$ cat config.mk
export PLATFORM = asap7
export DESIGN_NAME = seq_alu
export DESIGN_NICKNAME = d
export VERILOG_FILES = /design/src/rtl/seq_alu.sv
export SDC_FILE = /design/constraint.sdc
export NUM_CORES = 1
export LEC_CHECK = 0
export BUFFER_PORTS_ARGS = -buffer_cell BUFx4_ASAP7_75t_R
export CORE_ASPECT_RATIO = 1.4
export CORE_MARGIN = 1.2
export CORE_UTILIZATION = 60
export CORNER = WC
export CTS_BUF_LIST = BUFx4_ASAP7_75t_R
export DETAILED_ROUTE_END_ITERATION = 10
export PLACE_DENSITY = 0.8
export SLEW_MARGIN = 40
export SYNTH_ARGS = -nofsm -noshare
export SYNTH_HDL_FRONTEND = slang
export SYNTH_SLANG_ARGS = --single-unit
$ cat constraint.sdc
# times in ps, capacitances in fF
create_clock -name clk -period 960 [get_ports clk]
set_input_delay 0 -clock clk [delete_from_list [all_inputs] [get_ports clk]]
set_output_delay 0 -clock clk [all_outputs]
set_load 0.5 [all_outputs]
$ cat src/rtl/seq_alu.sv
// Registered ALU (AND/OR/ADD/MUL/DIV) with valid/ready on both sides; MUL is shift-add, DIV is restoring.
// Latency 1 for single-cycle ops, WIDTH+1 for MUL/DIV; the result is held in DONE until the sink accepts it.
module seq_alu #(
    parameter int WIDTH = 8
) (
    input  logic                 clk,
    input  logic                 rst,
    input  logic                 in_valid,
    output logic                 in_ready,
    input  logic [2:0]           op,
    input  logic [WIDTH-1:0]     a,
    input  logic [WIDTH-1:0]     b,
    output logic                 out_valid,
    input  logic                 out_ready,
    output logic [2*WIDTH-1:0]   result,
    output logic                 div_zero,
    output logic                 illegal
);

    localparam logic [2:0] OP_AND = 3'b000;
    localparam logic [2:0] OP_OR  = 3'b001;
    localparam logic [2:0] OP_ADD = 3'b010;
    localparam logic [2:0] OP_MUL = 3'b011;
    localparam logic [2:0] OP_DIV = 3'b100;
    localparam int CW = $clog2(WIDTH);

    typedef enum logic [1:0] {IDLE, CALC, DONE} state_t;

    state_t               state, state_nxt;
    logic [CW-1:0]        cnt;
    logic                 is_div;
    logic                 go_calc;
    logic                 last_iter;
    logic [2*WIDTH-1:0]   simple_res;
    logic                 simple_dz;
    logic                 simple_ill;

    logic [WIDTH-1:0]     b_r;
    logic [2*WIDTH-1:0]   prod, mcand, prod_n;
    logic [WIDTH-1:0]     mplier;
    logic [WIDTH-1:0]     rem, quo, rem_n, quo_n;
    logic [WIDTH:0]       trial;
    logic                 ge;

    assign in_ready  = (state == IDLE);
    assign out_valid = (state == DONE);
    assign last_iter = (cnt == CW'(WIDTH - 1));

    // Single-cycle results, also covering illegal ops and divide by zero.
    always_comb begin
        simple_res = '0;
        simple_dz  = 1'b0;
        simple_ill = 1'b0;
        go_calc    = (op == OP_MUL) || ((op == OP_DIV) && (b != '0));
        case (op)
            OP_AND: simple_res[WIDTH-1:0] = a & b;
            OP_OR:  simple_res[WIDTH-1:0] = a | b;
            OP_ADD: simple_res[WIDTH:0]   = {1'b0, a} + {1'b0, b};
            OP_MUL: simple_res            = '0;
            OP_DIV: begin
                simple_res = {a, {WIDTH{1'b1}}};
                simple_dz  = 1'b1;
            end
            default: simple_ill = 1'b1;
        endcase
    end

    // Both iterative datapaths step every CALC cycle; is_div selects which one lands in result.
    always_comb begin
        trial  = {rem, quo[WIDTH-1]};
        ge     = (trial >= {1'b0, b_r});
        rem_n  = ge ? (trial[WIDTH-1:0] - b_r) : trial[WIDTH-1:0];
        quo_n  = {quo[WIDTH-2:0], ge};
        prod_n = mplier[0] ? (prod + mcand) : prod;
    end

    always_comb begin
        state_nxt = state;
        case (state)
            IDLE: if (in_valid) state_nxt = go_calc ? CALC : DONE;
            CALC: if (last_iter) state_nxt = DONE;
            DONE: if (out_ready) state_nxt = IDLE;
            default: state_nxt = IDLE;
        endcase
    end

    always_ff @(posedge clk or posedge rst) begin
        if (rst) begin
            state    <= IDLE;
            cnt      <= '0;
            is_div   <= 1'b0;
            b_r      <= '0;
            prod     <= '0;
            mcand    <= '0;
            mplier   <= '0;
            rem      <= '0;
            quo      <= '0;
            result   <= '0;
            div_zero <= 1'b0;
            illegal  <= 1'b0;
        end else begin
            state <= state_nxt;
            case (state)
                IDLE: if (in_valid) begin
                    result   <= go_calc ? '0 : simple_res;
                    div_zero <= go_calc ? 1'b0 : simple_dz;
                    illegal  <= go_calc ? 1'b0 : simple_ill;
                    cnt      <= '0;
                    is_div   <= (op == OP_DIV);
                    b_r      <= b;
                    prod     <= '0;
                    mcand    <= {{WIDTH{1'b0}}, a};
                    mplier   <= b;
                    rem      <= '0;
                    quo      <= a;
                end
                CALC: begin
                    cnt    <= cnt + CW'(1);
                    prod   <= prod_n;
                    mcand  <= mcand << 1;
                    mplier <= mplier >> 1;
                    rem    <= rem_n;
                    quo    <= quo_n;
                    if (last_iter)
                        result <= is_div ? {rem_n, quo_n} : prod_n;
                end
                default: ;
            endcase
        end
    end

endmodule

==> impl_results.md, run 1 <==
* N_diodes at 0
* Die area at 243.5 sq um
* Syn Inst Count at 780
* Share of the synthesized area in the top cell type at 32.03%
* Critical path buffers and inverters at 2
* Max-cap violations at 0
* Top FF cell, synth: DFFASRHQNx1
* Leak at 1174 nW
* Post-detail-place hpwl at 1734 um
* Clock buffer count from CTS at 9
* Top cells by count, synth: 88 x DFFASRHQNx1, 81 x INVx1, 77 x BUFx2
* CP Max Fanout at 6
* CTS tree: built
* Gr usage total at 11.58%
* Slew headroom at 44.55%
* Worst IR Drop VDD at 2.943 mV
* Clock transition at path regs at 44 ps
* DRC at 0
* Origin of the worst setup path: quo[7]
* Period Utilization, post-route at 77.10%
* Die width at 13.53 um
* Crit path cell chain: AND2x2 -> FAx1 -> INVx1 -> FAx1 -> INVx1 -> MAJx2 -> AO221x1 -> OA211x2 -> OR3x1 -> XNOR2x2 -> OR3x1 -> NAND2x1 -> OA22x2
* CTS root buf: BUFx4
* Row cnt at 57
* Core ar. at 170.4 sq um
* Initial core utilization at 61.13%
* CP Depth at 13
* Worst R2R Setup Slack at 220 ps
* Startpoint Class: register
* Kind of critical path: reg2reg
* # H-tree levels at 3
* DRT antenna net count at 0
* DRT Pass-1 Iters at 4
* Worst setup path end: result[12]
* Req. time, crit path at 1030 ps
* Area fraction in compound gates after synthesis at 30.67%
* Clock buffer depth at 2
* CTS Sinks at 88
* Via density per instance at 7.908
* Post-synthesis xor/xnor area fraction at 8.246%
* TNS Setup at 0 ps
* Slew @ Worst Pin at 177.4 ps
* Routed len/inst at 2.296 um
* DR vias at 7971
* Post-synth ARST share at 100.0%
* Fmax at 1.351 GHz
* Most frequent cell after synthesis: DFFASRHQNx1
* Delay-heaviest family, CP: simple AND/OR/NAND/NOR gates
* FILL cells at 867
* Hold WS at 1.954 ps
* Worst R2R End: result[12]
* Adder-cell area share of the yosys netlist at 3.808%
* Final #Nets at 916
* I/O Buffers at 42
* First-pass GRT wire length at 3694 um
* Hold Path Stages at 4
* RSZ-0062 raised after global routing: false
* Main combinational cell family by area after synthesis: compound AO/OA/AOI/OAI gates
* Cts hold-fix bufs at 34
* Multi-input gate area at 60.81 sq um
* Reg area at 33.36 sq um
* Tmin final at 740.1 ps
* Top cells by area, synth: DFFASRHQNx1 32%, BUFx2 5.4%, AO21x1 4.8%
* Clock Skew at 10.22 ps
* GRT Residual Overflow at 0
* Latest clock arrival within the worst-skew pair at 99 ps
* Die height at 17.99 um
* Pwr dens at 4228 mW/mm^2
* Largest stage delay, worst path at 132 ps
* 1st-iter DRT viols at 229
* Count of final max-slew check failures at 0
* Hold Fails Final Rpt at 0
* Cell taking the most area after synthesis: DFFASRHQNx1
* Post-CTS Resized at 0
* Share of cells above drive strength 1 at 34.68%
* Synth cell types at 40
* Max stage delay cell, worst path: DFFASRHQNx1
* Area growth, synth to finish at 11.30%
* Simple-gate share of the synthesized area at 15.65%
* Path depth of the worst reg2reg path at 13
* Synthesis Warnings at 1
* DRT Wirelength at 2314 um
* Worst Setup End Kind: register
* Hold Crit Class: in2reg
* Critical Path AT at 810 ps
* Post-synthesis sequential area ratio at 32.03%
* Largest net degree at the start of global routing at 41
* FF+latch count, synth at 88
* Status: finished clean
* Final setup fails at 0
* Vias in the first global route at 7424
* Routability-driven placement congestion ratio at 0.5558
* FF-to-FF Start: quo[7]
* Mean post-synth cell area at 0.1335 sq um
* Mapped Area at 104.1 sq um
* Post-CTS setup buffers at 0
* IO Pins at 43
## per-layer routing
layer  vias up  part of all wire (%)  track usage, %  routed length (um)
M1        2852                     -               -                   -
M2        4450                    30           24.42                 693
M5           0                   2.7           2.595                  62
M3         611                    56           26.55                1291
M7           -                     0               0                   0
M6           0                     0               0                   0
M4          58                    11           2.118                 266
## worst min-delay path, cell delays in order
cell,delay [ps]
BUFx4,48
NAND2x1,26
OA211x2,37
AOI22x1,14
## power by group
part / internal (mW) / switching [mW]
clock network: 0.0167 / 0.0323
registers: 0.118 / 0.0429
logic: 0.142 / 0.138
total: 0.276 / 0.213
## worst min path at each step
| stage | from | slack (ps) | end |
|---|---|---|---|
| after floorplan | b[1] | 15 | b_r[1] |
| after global placement | out_ready | 58 | state[1] |
| after detailed placement | rst | 35 | cnt[2] |
| after CTS | op[2] | 0.5 | result[4] |
| after global routing | op[2] | 0.7 | result[4] |
| final | a[2] | 2 | result[10] |
## metrics by stage
step	util, %	instances	power, mW	setup WS (ps)	instance area [sq um]
after floorplan	-	867	0.3961	261.9	108.0
after detailed placement	65.27	956	0.4368	231.1	111.2
after global placement	64.46	946	0.4252	233.9	109.8
after CTS	67.89	1006	0.4871	223.4	115.7
final	68.04	1008	0.4901	219.9	115.9
after global routing	68.04	1008	0.5066	202.0	115.9
## flip-flops by register name, indices dropped and copies added, names as in the netlist, 2 cells and up
name,count
b_r,8
cnt,3
mcand,16
mplier,8
prod,16
quo,8
rem,8
result,16
state,2
## final cells by class
class                   count  area share (%)
clock inverters             7          0.9182
tie cells                  88           3.321
inverters                  81           3.107
repair buffers             96           7.748
multi-input cells         525           52.47
well taps                 114           2.868
clock buffers               9          0.7925
flip-flops and latches     88           28.78
## cells in the final DEF (no fill, tap or decap), types with 30 or more instances in the layout
cell,instances
AO21x1,56
BUFx2,39
BUFx4,52
DFFASRHQNx1,88
INVx1,79
NAND2x1,45
OA21x2,34
OAI22x1,32
TIEHIx1,88
XNOR2x2,30
## logic make-up (layout without fill, tap and decap cells)
| logic type | Yosys count | count (layout) |
|---|---|---|
| adder cells (fa/ha/maj) | 28 | 28 |
| buffers and inverters | 166 | 193 |
| flip-flops | 88 | 88 |
| AO/OA/AOI/OAI | 265 | 265 |
| AND/OR/NAND/NOR | 179 | 179 |
| other | 1 | 88 |
| XOR/XNOR | 53 | 53 |
No activity file was read; power rests on OpenSTA's default activity.
==> inputs of run 2 (changes only) <==
--- a/config.mk
+++ b/config.mk
@@ -8,7 +8,7 @@
 export BUFFER_PORTS_ARGS = -buffer_cell BUFx4_ASAP7_75t_R
 export CORE_ASPECT_RATIO = 1.4
 export CORE_MARGIN = 1.2
-export CORE_UTILIZATION = 60
+export CORE_UTILIZATION = 57
 export CORNER = WC
 export CTS_BUF_LIST = BUFx4_ASAP7_75t_R
 export DETAILED_ROUTE_END_ITERATION = 10
==> constraint.sdc (replaced) <==
# times in ps, capacitances in fF
create_clock -name clk -period 600 [get_ports clk]
set_input_delay 0 -clock clk [delete_from_list [all_inputs] [get_ports clk]]
set_output_delay 0 -clock clk [all_outputs]
set_load 0.5 [all_outputs]
==> impl_results.md, run 2 (synthesis results as in run 1) <==
* Die width at 13.82 um
* CTS tree: built
* DR vias at 8161
* Status: finished, violations left
* CP Max Fanout at 6
* FILL cells at 900
* RSZ-0062 raised after global routing: true
* # H-tree levels at 3
* Hold WS at 3.320 ps
* Max stage delay cell, worst path: DFFASRHQNx1
* Pwr dens at 6786 mW/mm^2
* Path depth of the worst reg2reg path at 14
* DRT Pass-1 Iters at 4
* Vias in the first global route at 7529
* Clock Skew at 9.450 ps
* Commonest non-fill, non-tap cell in the layout: BUFx2
* DRT antenna net count at 0
* Tmin final at 658.7 ps
* Count of final max-slew check failures at 0
* Core ar. at 177.6 sq um
* Worst R2R Setup Slack at -59 ps
* Via density per instance at 7.699
* 1st-iter DRT viols at 180
* IO Pins at 43
* Area growth, synth to finish at 14.28%
* Inst Count DP at 1005
* I/O Buffers at 42
* Die height at 18.39 um
* Kind of critical path: reg2reg
* Share of cells above drive strength 1 at 37.92%
* Most frequent CP cell: INVx1
* Slew headroom at 41.60%
* Row cnt at 58
* Hold Path Stages at 4
* First-pass GRT wire length at 3853 um
* Gr usage total at 11.62%
* Die area at 254.2 sq um
* DRC at 0
* Top Registers: mcand (16), prod (16), result (16)
* Clock buffer depth at 2
* Hold Fails Final Rpt at 0
* Latest clock arrival within the worst-skew pair at 99 ps
* Worst Setup End Kind: register
* Reg area at 33.36 sq um
* Routability-driven placement congestion ratio at 0.5759
* Req. time, crit path at 670 ps
* Final Non-Filler Cells at 1060
* Post-detail-place hpwl at 1861 um
* Worst R2R End: result[12]
* Final #Nets at 966
* Clock buffer count from CTS at 9
* FF-to-FF Start: b_r[0]
* Routed len/inst at 2.291 um
* Startpoint Class: register
* Max-cap violations at 0
* Slew @ Worst Pin at 186.9 ps
* Worst IR Drop VDD at 2.229 mV
* Final setup fails at 14
* Leak at 1238 nW
* GRT Residual Overflow at 0
* Initial core utilization at 58.65%
* CTS root buf: BUFx4
* N_diodes at 0
* Largest net degree at the start of global routing at 41
* Clock transition at path regs at 41 ps
* Multi-input gate area at 60.80 sq um
* Crit path cell chain: INVx1 -> AND2x2 -> FAx1 -> INVx1 -> FAx1 -> INVx1 -> MAJx2 -> AO221x1 -> OA211x2 -> OR3x1 -> XNOR2x2 -> OR3x1 -> NAND2x1 -> OA22x2
* Failing checks: setup timing
* Fmax at 1.518 GHz
* Critical Path AT at 729 ps
* Hold Crit Class: in2reg
* CTS Sinks at 88
* TNS Setup at -405.9 ps
* DRT Wirelength at 2428 um
* Largest stage delay, worst path at 93 ps
* Period Utilization, post-route at 109.8%
* Origin of the worst setup path: b_r[0]
* Worst setup path end: result[12]
* Post-route setup slack at -58.70 ps
* Most frequent cells in the layout: 91 x BUFx2, 88 x DFFASRHQNx1, 88 x TIEHIx1
[run 2: layer usage]
metal | GRT usage (%) | routed length, um
M6 | 0 | 0
M2 | 24.02 | 725
M5 | 3.364 | 79
M7 | 0 | 2
M4 | 1.776 | 258
M3 | 26.84 | 1363
[run 2: area by class of cell]
cell class | instances | area share [%]
Multi-Input combinational cell | 525 | 51.08
Tie cell | 88 | 3.234
Inverter | 81 | 3.014
Sequential cell | 88 | 28.03
Tap cell | 116 | 2.842
Clock buffer | 9 | 0.7718
Timing Repair Buffer | 146 | 10.54
Clock inverter | 7 | 0.4900
[run 2: per-stage QoR]
step / total power, mW / util, % / area (sq um) / setup WS [ps]
3_3_place_gp: 0.7147 / 64.16 / 113.9 / -57.01
4_1_cts: 0.8018 / 66.77 / 118.6 / -58.67
3_5_place_dp: 0.7222 / 64.50 / 114.5 / -59.70
6_report: 0.8076 / 67.02 / 119.0 / -58.70
2_1_floorplan: 0.6331 / - / 108.0 / -96.61
5_1_grt: 0.8361 / 67.02 / 119.0 / -73.46
[run 2: how the worst min path moves through the flow]
stage	start	endpoint	slack, ps
floorplan	b[1]	b_r[1]	15
global placement	rst	result[5]	63
detailed placement	rst	result[5]	27
CTS	op[0]	illegal	0.7
global route	op[2]	result[4]	1
finish	op[2]	result[4]	3
[run 2: what timing repair did]
item                       4_1_cts  5_1_grt
hold buffers                    30        2
gates resized for setup          2        3
hold endpoints to repair        99        2
setup buffers                    4        4
pin swaps                        8        3
setup endpoints to repair       15       17
[run 2: power breakdown]
group,switching (mW),total (mW),internal (mW),leakage [nW]
Combinational,0.250,0.495,0.244,1020
Sequential,0.0487,0.237,0.188,192
Clock,0.0499,0.0757,0.0257,24.0
Total,0.349,0.808,0.458,1240
[run 2: worst max-delay path: cells and delay by family (launching register included)]
kind / cells / cell delay [ps]
adder cells (fa/ha/maj): 3 / 115
buffers and inverters: 3 / 76
AO/OA/AOI/OAI: 3 / 155
AND/OR/NAND/NOR: 4 / 149
flip-flops: 1 / 93
XOR/XNOR: 1 / 43
==> inputs of run 3 (changes only) <==
--- a/config.mk
+++ b/config.mk
@@ -12,7 +12,8 @@
 export CORNER = WC
 export CTS_BUF_LIST = BUFx4_ASAP7_75t_R
 export DETAILED_ROUTE_END_ITERATION = 10
-export PLACE_DENSITY = 0.8
+export PLACE_DENSITY = 0.78
+export SKIP_LAST_GASP = 1
 export SLEW_MARGIN = 40
 export SYNTH_ARGS = -nofsm -noshare
 export SYNTH_HDL_FRONTEND = slang
==> impl_results.md, run 3 (synthesis results as in run 1) <==
* Status: finished, violations left
* Failing checks: setup timing
* DRT Pass-1 Iters at 4
* Post-route setup slack at -63.47 ps
* IO Pins at 43
* Routability-driven placement congestion ratio at 0.5798
* CP Max Fanout at 5
* Initial core utilization at 58.65%
* Reg area at 33.36 sq um
* Hold Fails Final Rpt at 0
* Critical Path AT at 737 ps
* Core ar. at 177.6 sq um
* I/O Buffers at 42
* Path depth of the worst reg2reg path at 14
* 1st-iter DRT viols at 195
* DRC at 0
* Via density per instance at 7.647
* DR vias at 8152
* Gr usage total at 11.44%
* RSZ-0062 raised after global routing: true
* Largest net degree at the start of global routing at 41
* Clock buffer depth at 2
* # H-tree levels at 3
* Hold Path Stages at 5
* Max-cap violations at 0
* Area growth, synth to finish at 15.60%
* Clock buffer count from CTS at 9
* Most frequent cells in the layout: 97 x BUFx2, 88 x DFFASRHQNx1, 88 x TIEHIx1
* Largest stage delay, worst path at 94 ps
* First-pass GRT wire length at 3798 um
* Top Registers: mcand (16), prod (16), result (16)
* TNS Setup at -578.5 ps
* Commonest non-fill, non-tap cell in the layout: BUFx2
* CTS Sinks at 88
* Slew @ Worst Pin at 176.3 ps
* DRT Wirelength at 2416 um
* Req. time, crit path at 674 ps
* Hold Crit Class: in2reg
* Die height at 18.39 um
* Worst Setup End Kind: register
* GRT Residual Overflow at 0
* Startpoint Class: register
* Leak at 1247 nW
* Die width at 13.82 um
* FILL cells at 876
* Fmax at 1.507 GHz
* Row cnt at 58
* Slew headroom at 44.91%
* Clock transition at path regs at 49 ps
* Post-detail-place hpwl at 1819 um
* Kind of critical path: reg2reg
* Hold WS at 4.571 ps
* Final setup fails at 16
* Tmin final at 663.5 ps
* Final Power at 818.9 uW
* Clock Skew at 10.17 ps
* Routed len/inst at 2.266 um
* Crit path cell chain: INVx1 -> AND2x2 -> FAx1 -> INVx1 -> FAx1 -> INVx1 -> MAJx2 -> AO221x1 -> OA211x2 -> OR3x1 -> XNOR2x2 -> OR3x1 -> NAND2x1 -> OA22x2
* N_diodes at 0
* Final #Nets at 972
* DRT antenna net count at 0
* CTS root buf: BUFx4
* Count of final max-slew check failures at 0
* Vias in the first global route at 7596
* CTS tree: built
* Multi-input gate area at 60.80 sq um
* Worst IR Drop VDD at 2.661 mV
* Die area at 254.2 sq um
* Share of cells above drive strength 1 at 38.32%
* Latest clock arrival within the worst-skew pair at 100 ps
* Pwr dens at 6802 mW/mm^2
* Most frequent CP cell: INVx1
* Period Utilization, post-route at 110.6%
* Max stage delay cell, worst path: DFFASRHQNx1
[run 3: changes by cell type in the layout (fill, tap and decap cells not counted), moves of 2 or more]
cell	delta
INVx2	-3
BUFx2	+6
INVx5	+3
INVx6	-2
[run 3: routing by layer]
metal	global-route usage [%]	wire length, um
M7	0	0
M6	0	0
M5	2.790	70
M4	1.729	241
M3	27.51	1381
M2	22.80	721
[run 3: layout make-up]
| cell class | instances | area share, % |
|---|---|---|
| clock buffers | 9 | 0.7630 |
| clock inverters | 7 | 1.199 |
| inverters | 81 | 2.991 |
| multi-input cells | 525 | 50.50 |
| flip-flops and latches | 88 | 27.71 |
| well taps | 116 | 2.810 |
| tie cells | 88 | 3.197 |
| repair buffers | 152 | 10.83 |
[run 3: critical path, delay by kind of cell, from the launching register on]
family          cells  cell delay (ps)
compound gates      3              151
xor+xnor            1               43
fa+ha+maj           3              123
buf+inv             3               79
flops               1               94
simple gates        4              149
[run 3: final timing paths]
check                      startpoint         end  slack [ps]
setup / recovery               b_r[0]  result[12]         -63
hold / removal               in_valid    mcand[5]           5
setup reg to reg               b_r[0]  result[12]         -63
hold reg to reg             mplier[1]   mplier[1]          84
max in group asynchronous         rst      quo[0]         490
min in group asynchronous         rst    prod[11]          22
[run 3: repair_timing]
action | CTS | global route
resized for setup | 2 | 0
endpoints found under the setup margin | 17 | 17
pin swaps | 10 | 6
hold endpoints to repair | 112 | 1
setup buffers | 4 | 3
hold buffers | 37 | 1
[run 3: per-stage QoR]
stage                     util (%)  instances  area, sq um  setup WS, ps
final                        67.79       1066        120.4        -63.47
after global routing         67.79       1066        120.4        -92.68
after CTS                    67.63       1062        120.1        -71.05
after detailed placement     64.60       1005        114.7        -77.09
after global placement       64.12       1001        113.9        -64.52
after floorplan                  -        867        108.0        -96.61
[run 3: power by group]
group          total (mW)  switching [mW]  internal, mW
clock network      0.0850          0.0559        0.0291
logic               0.497           0.250         0.246
registers           0.237          0.0489         0.188
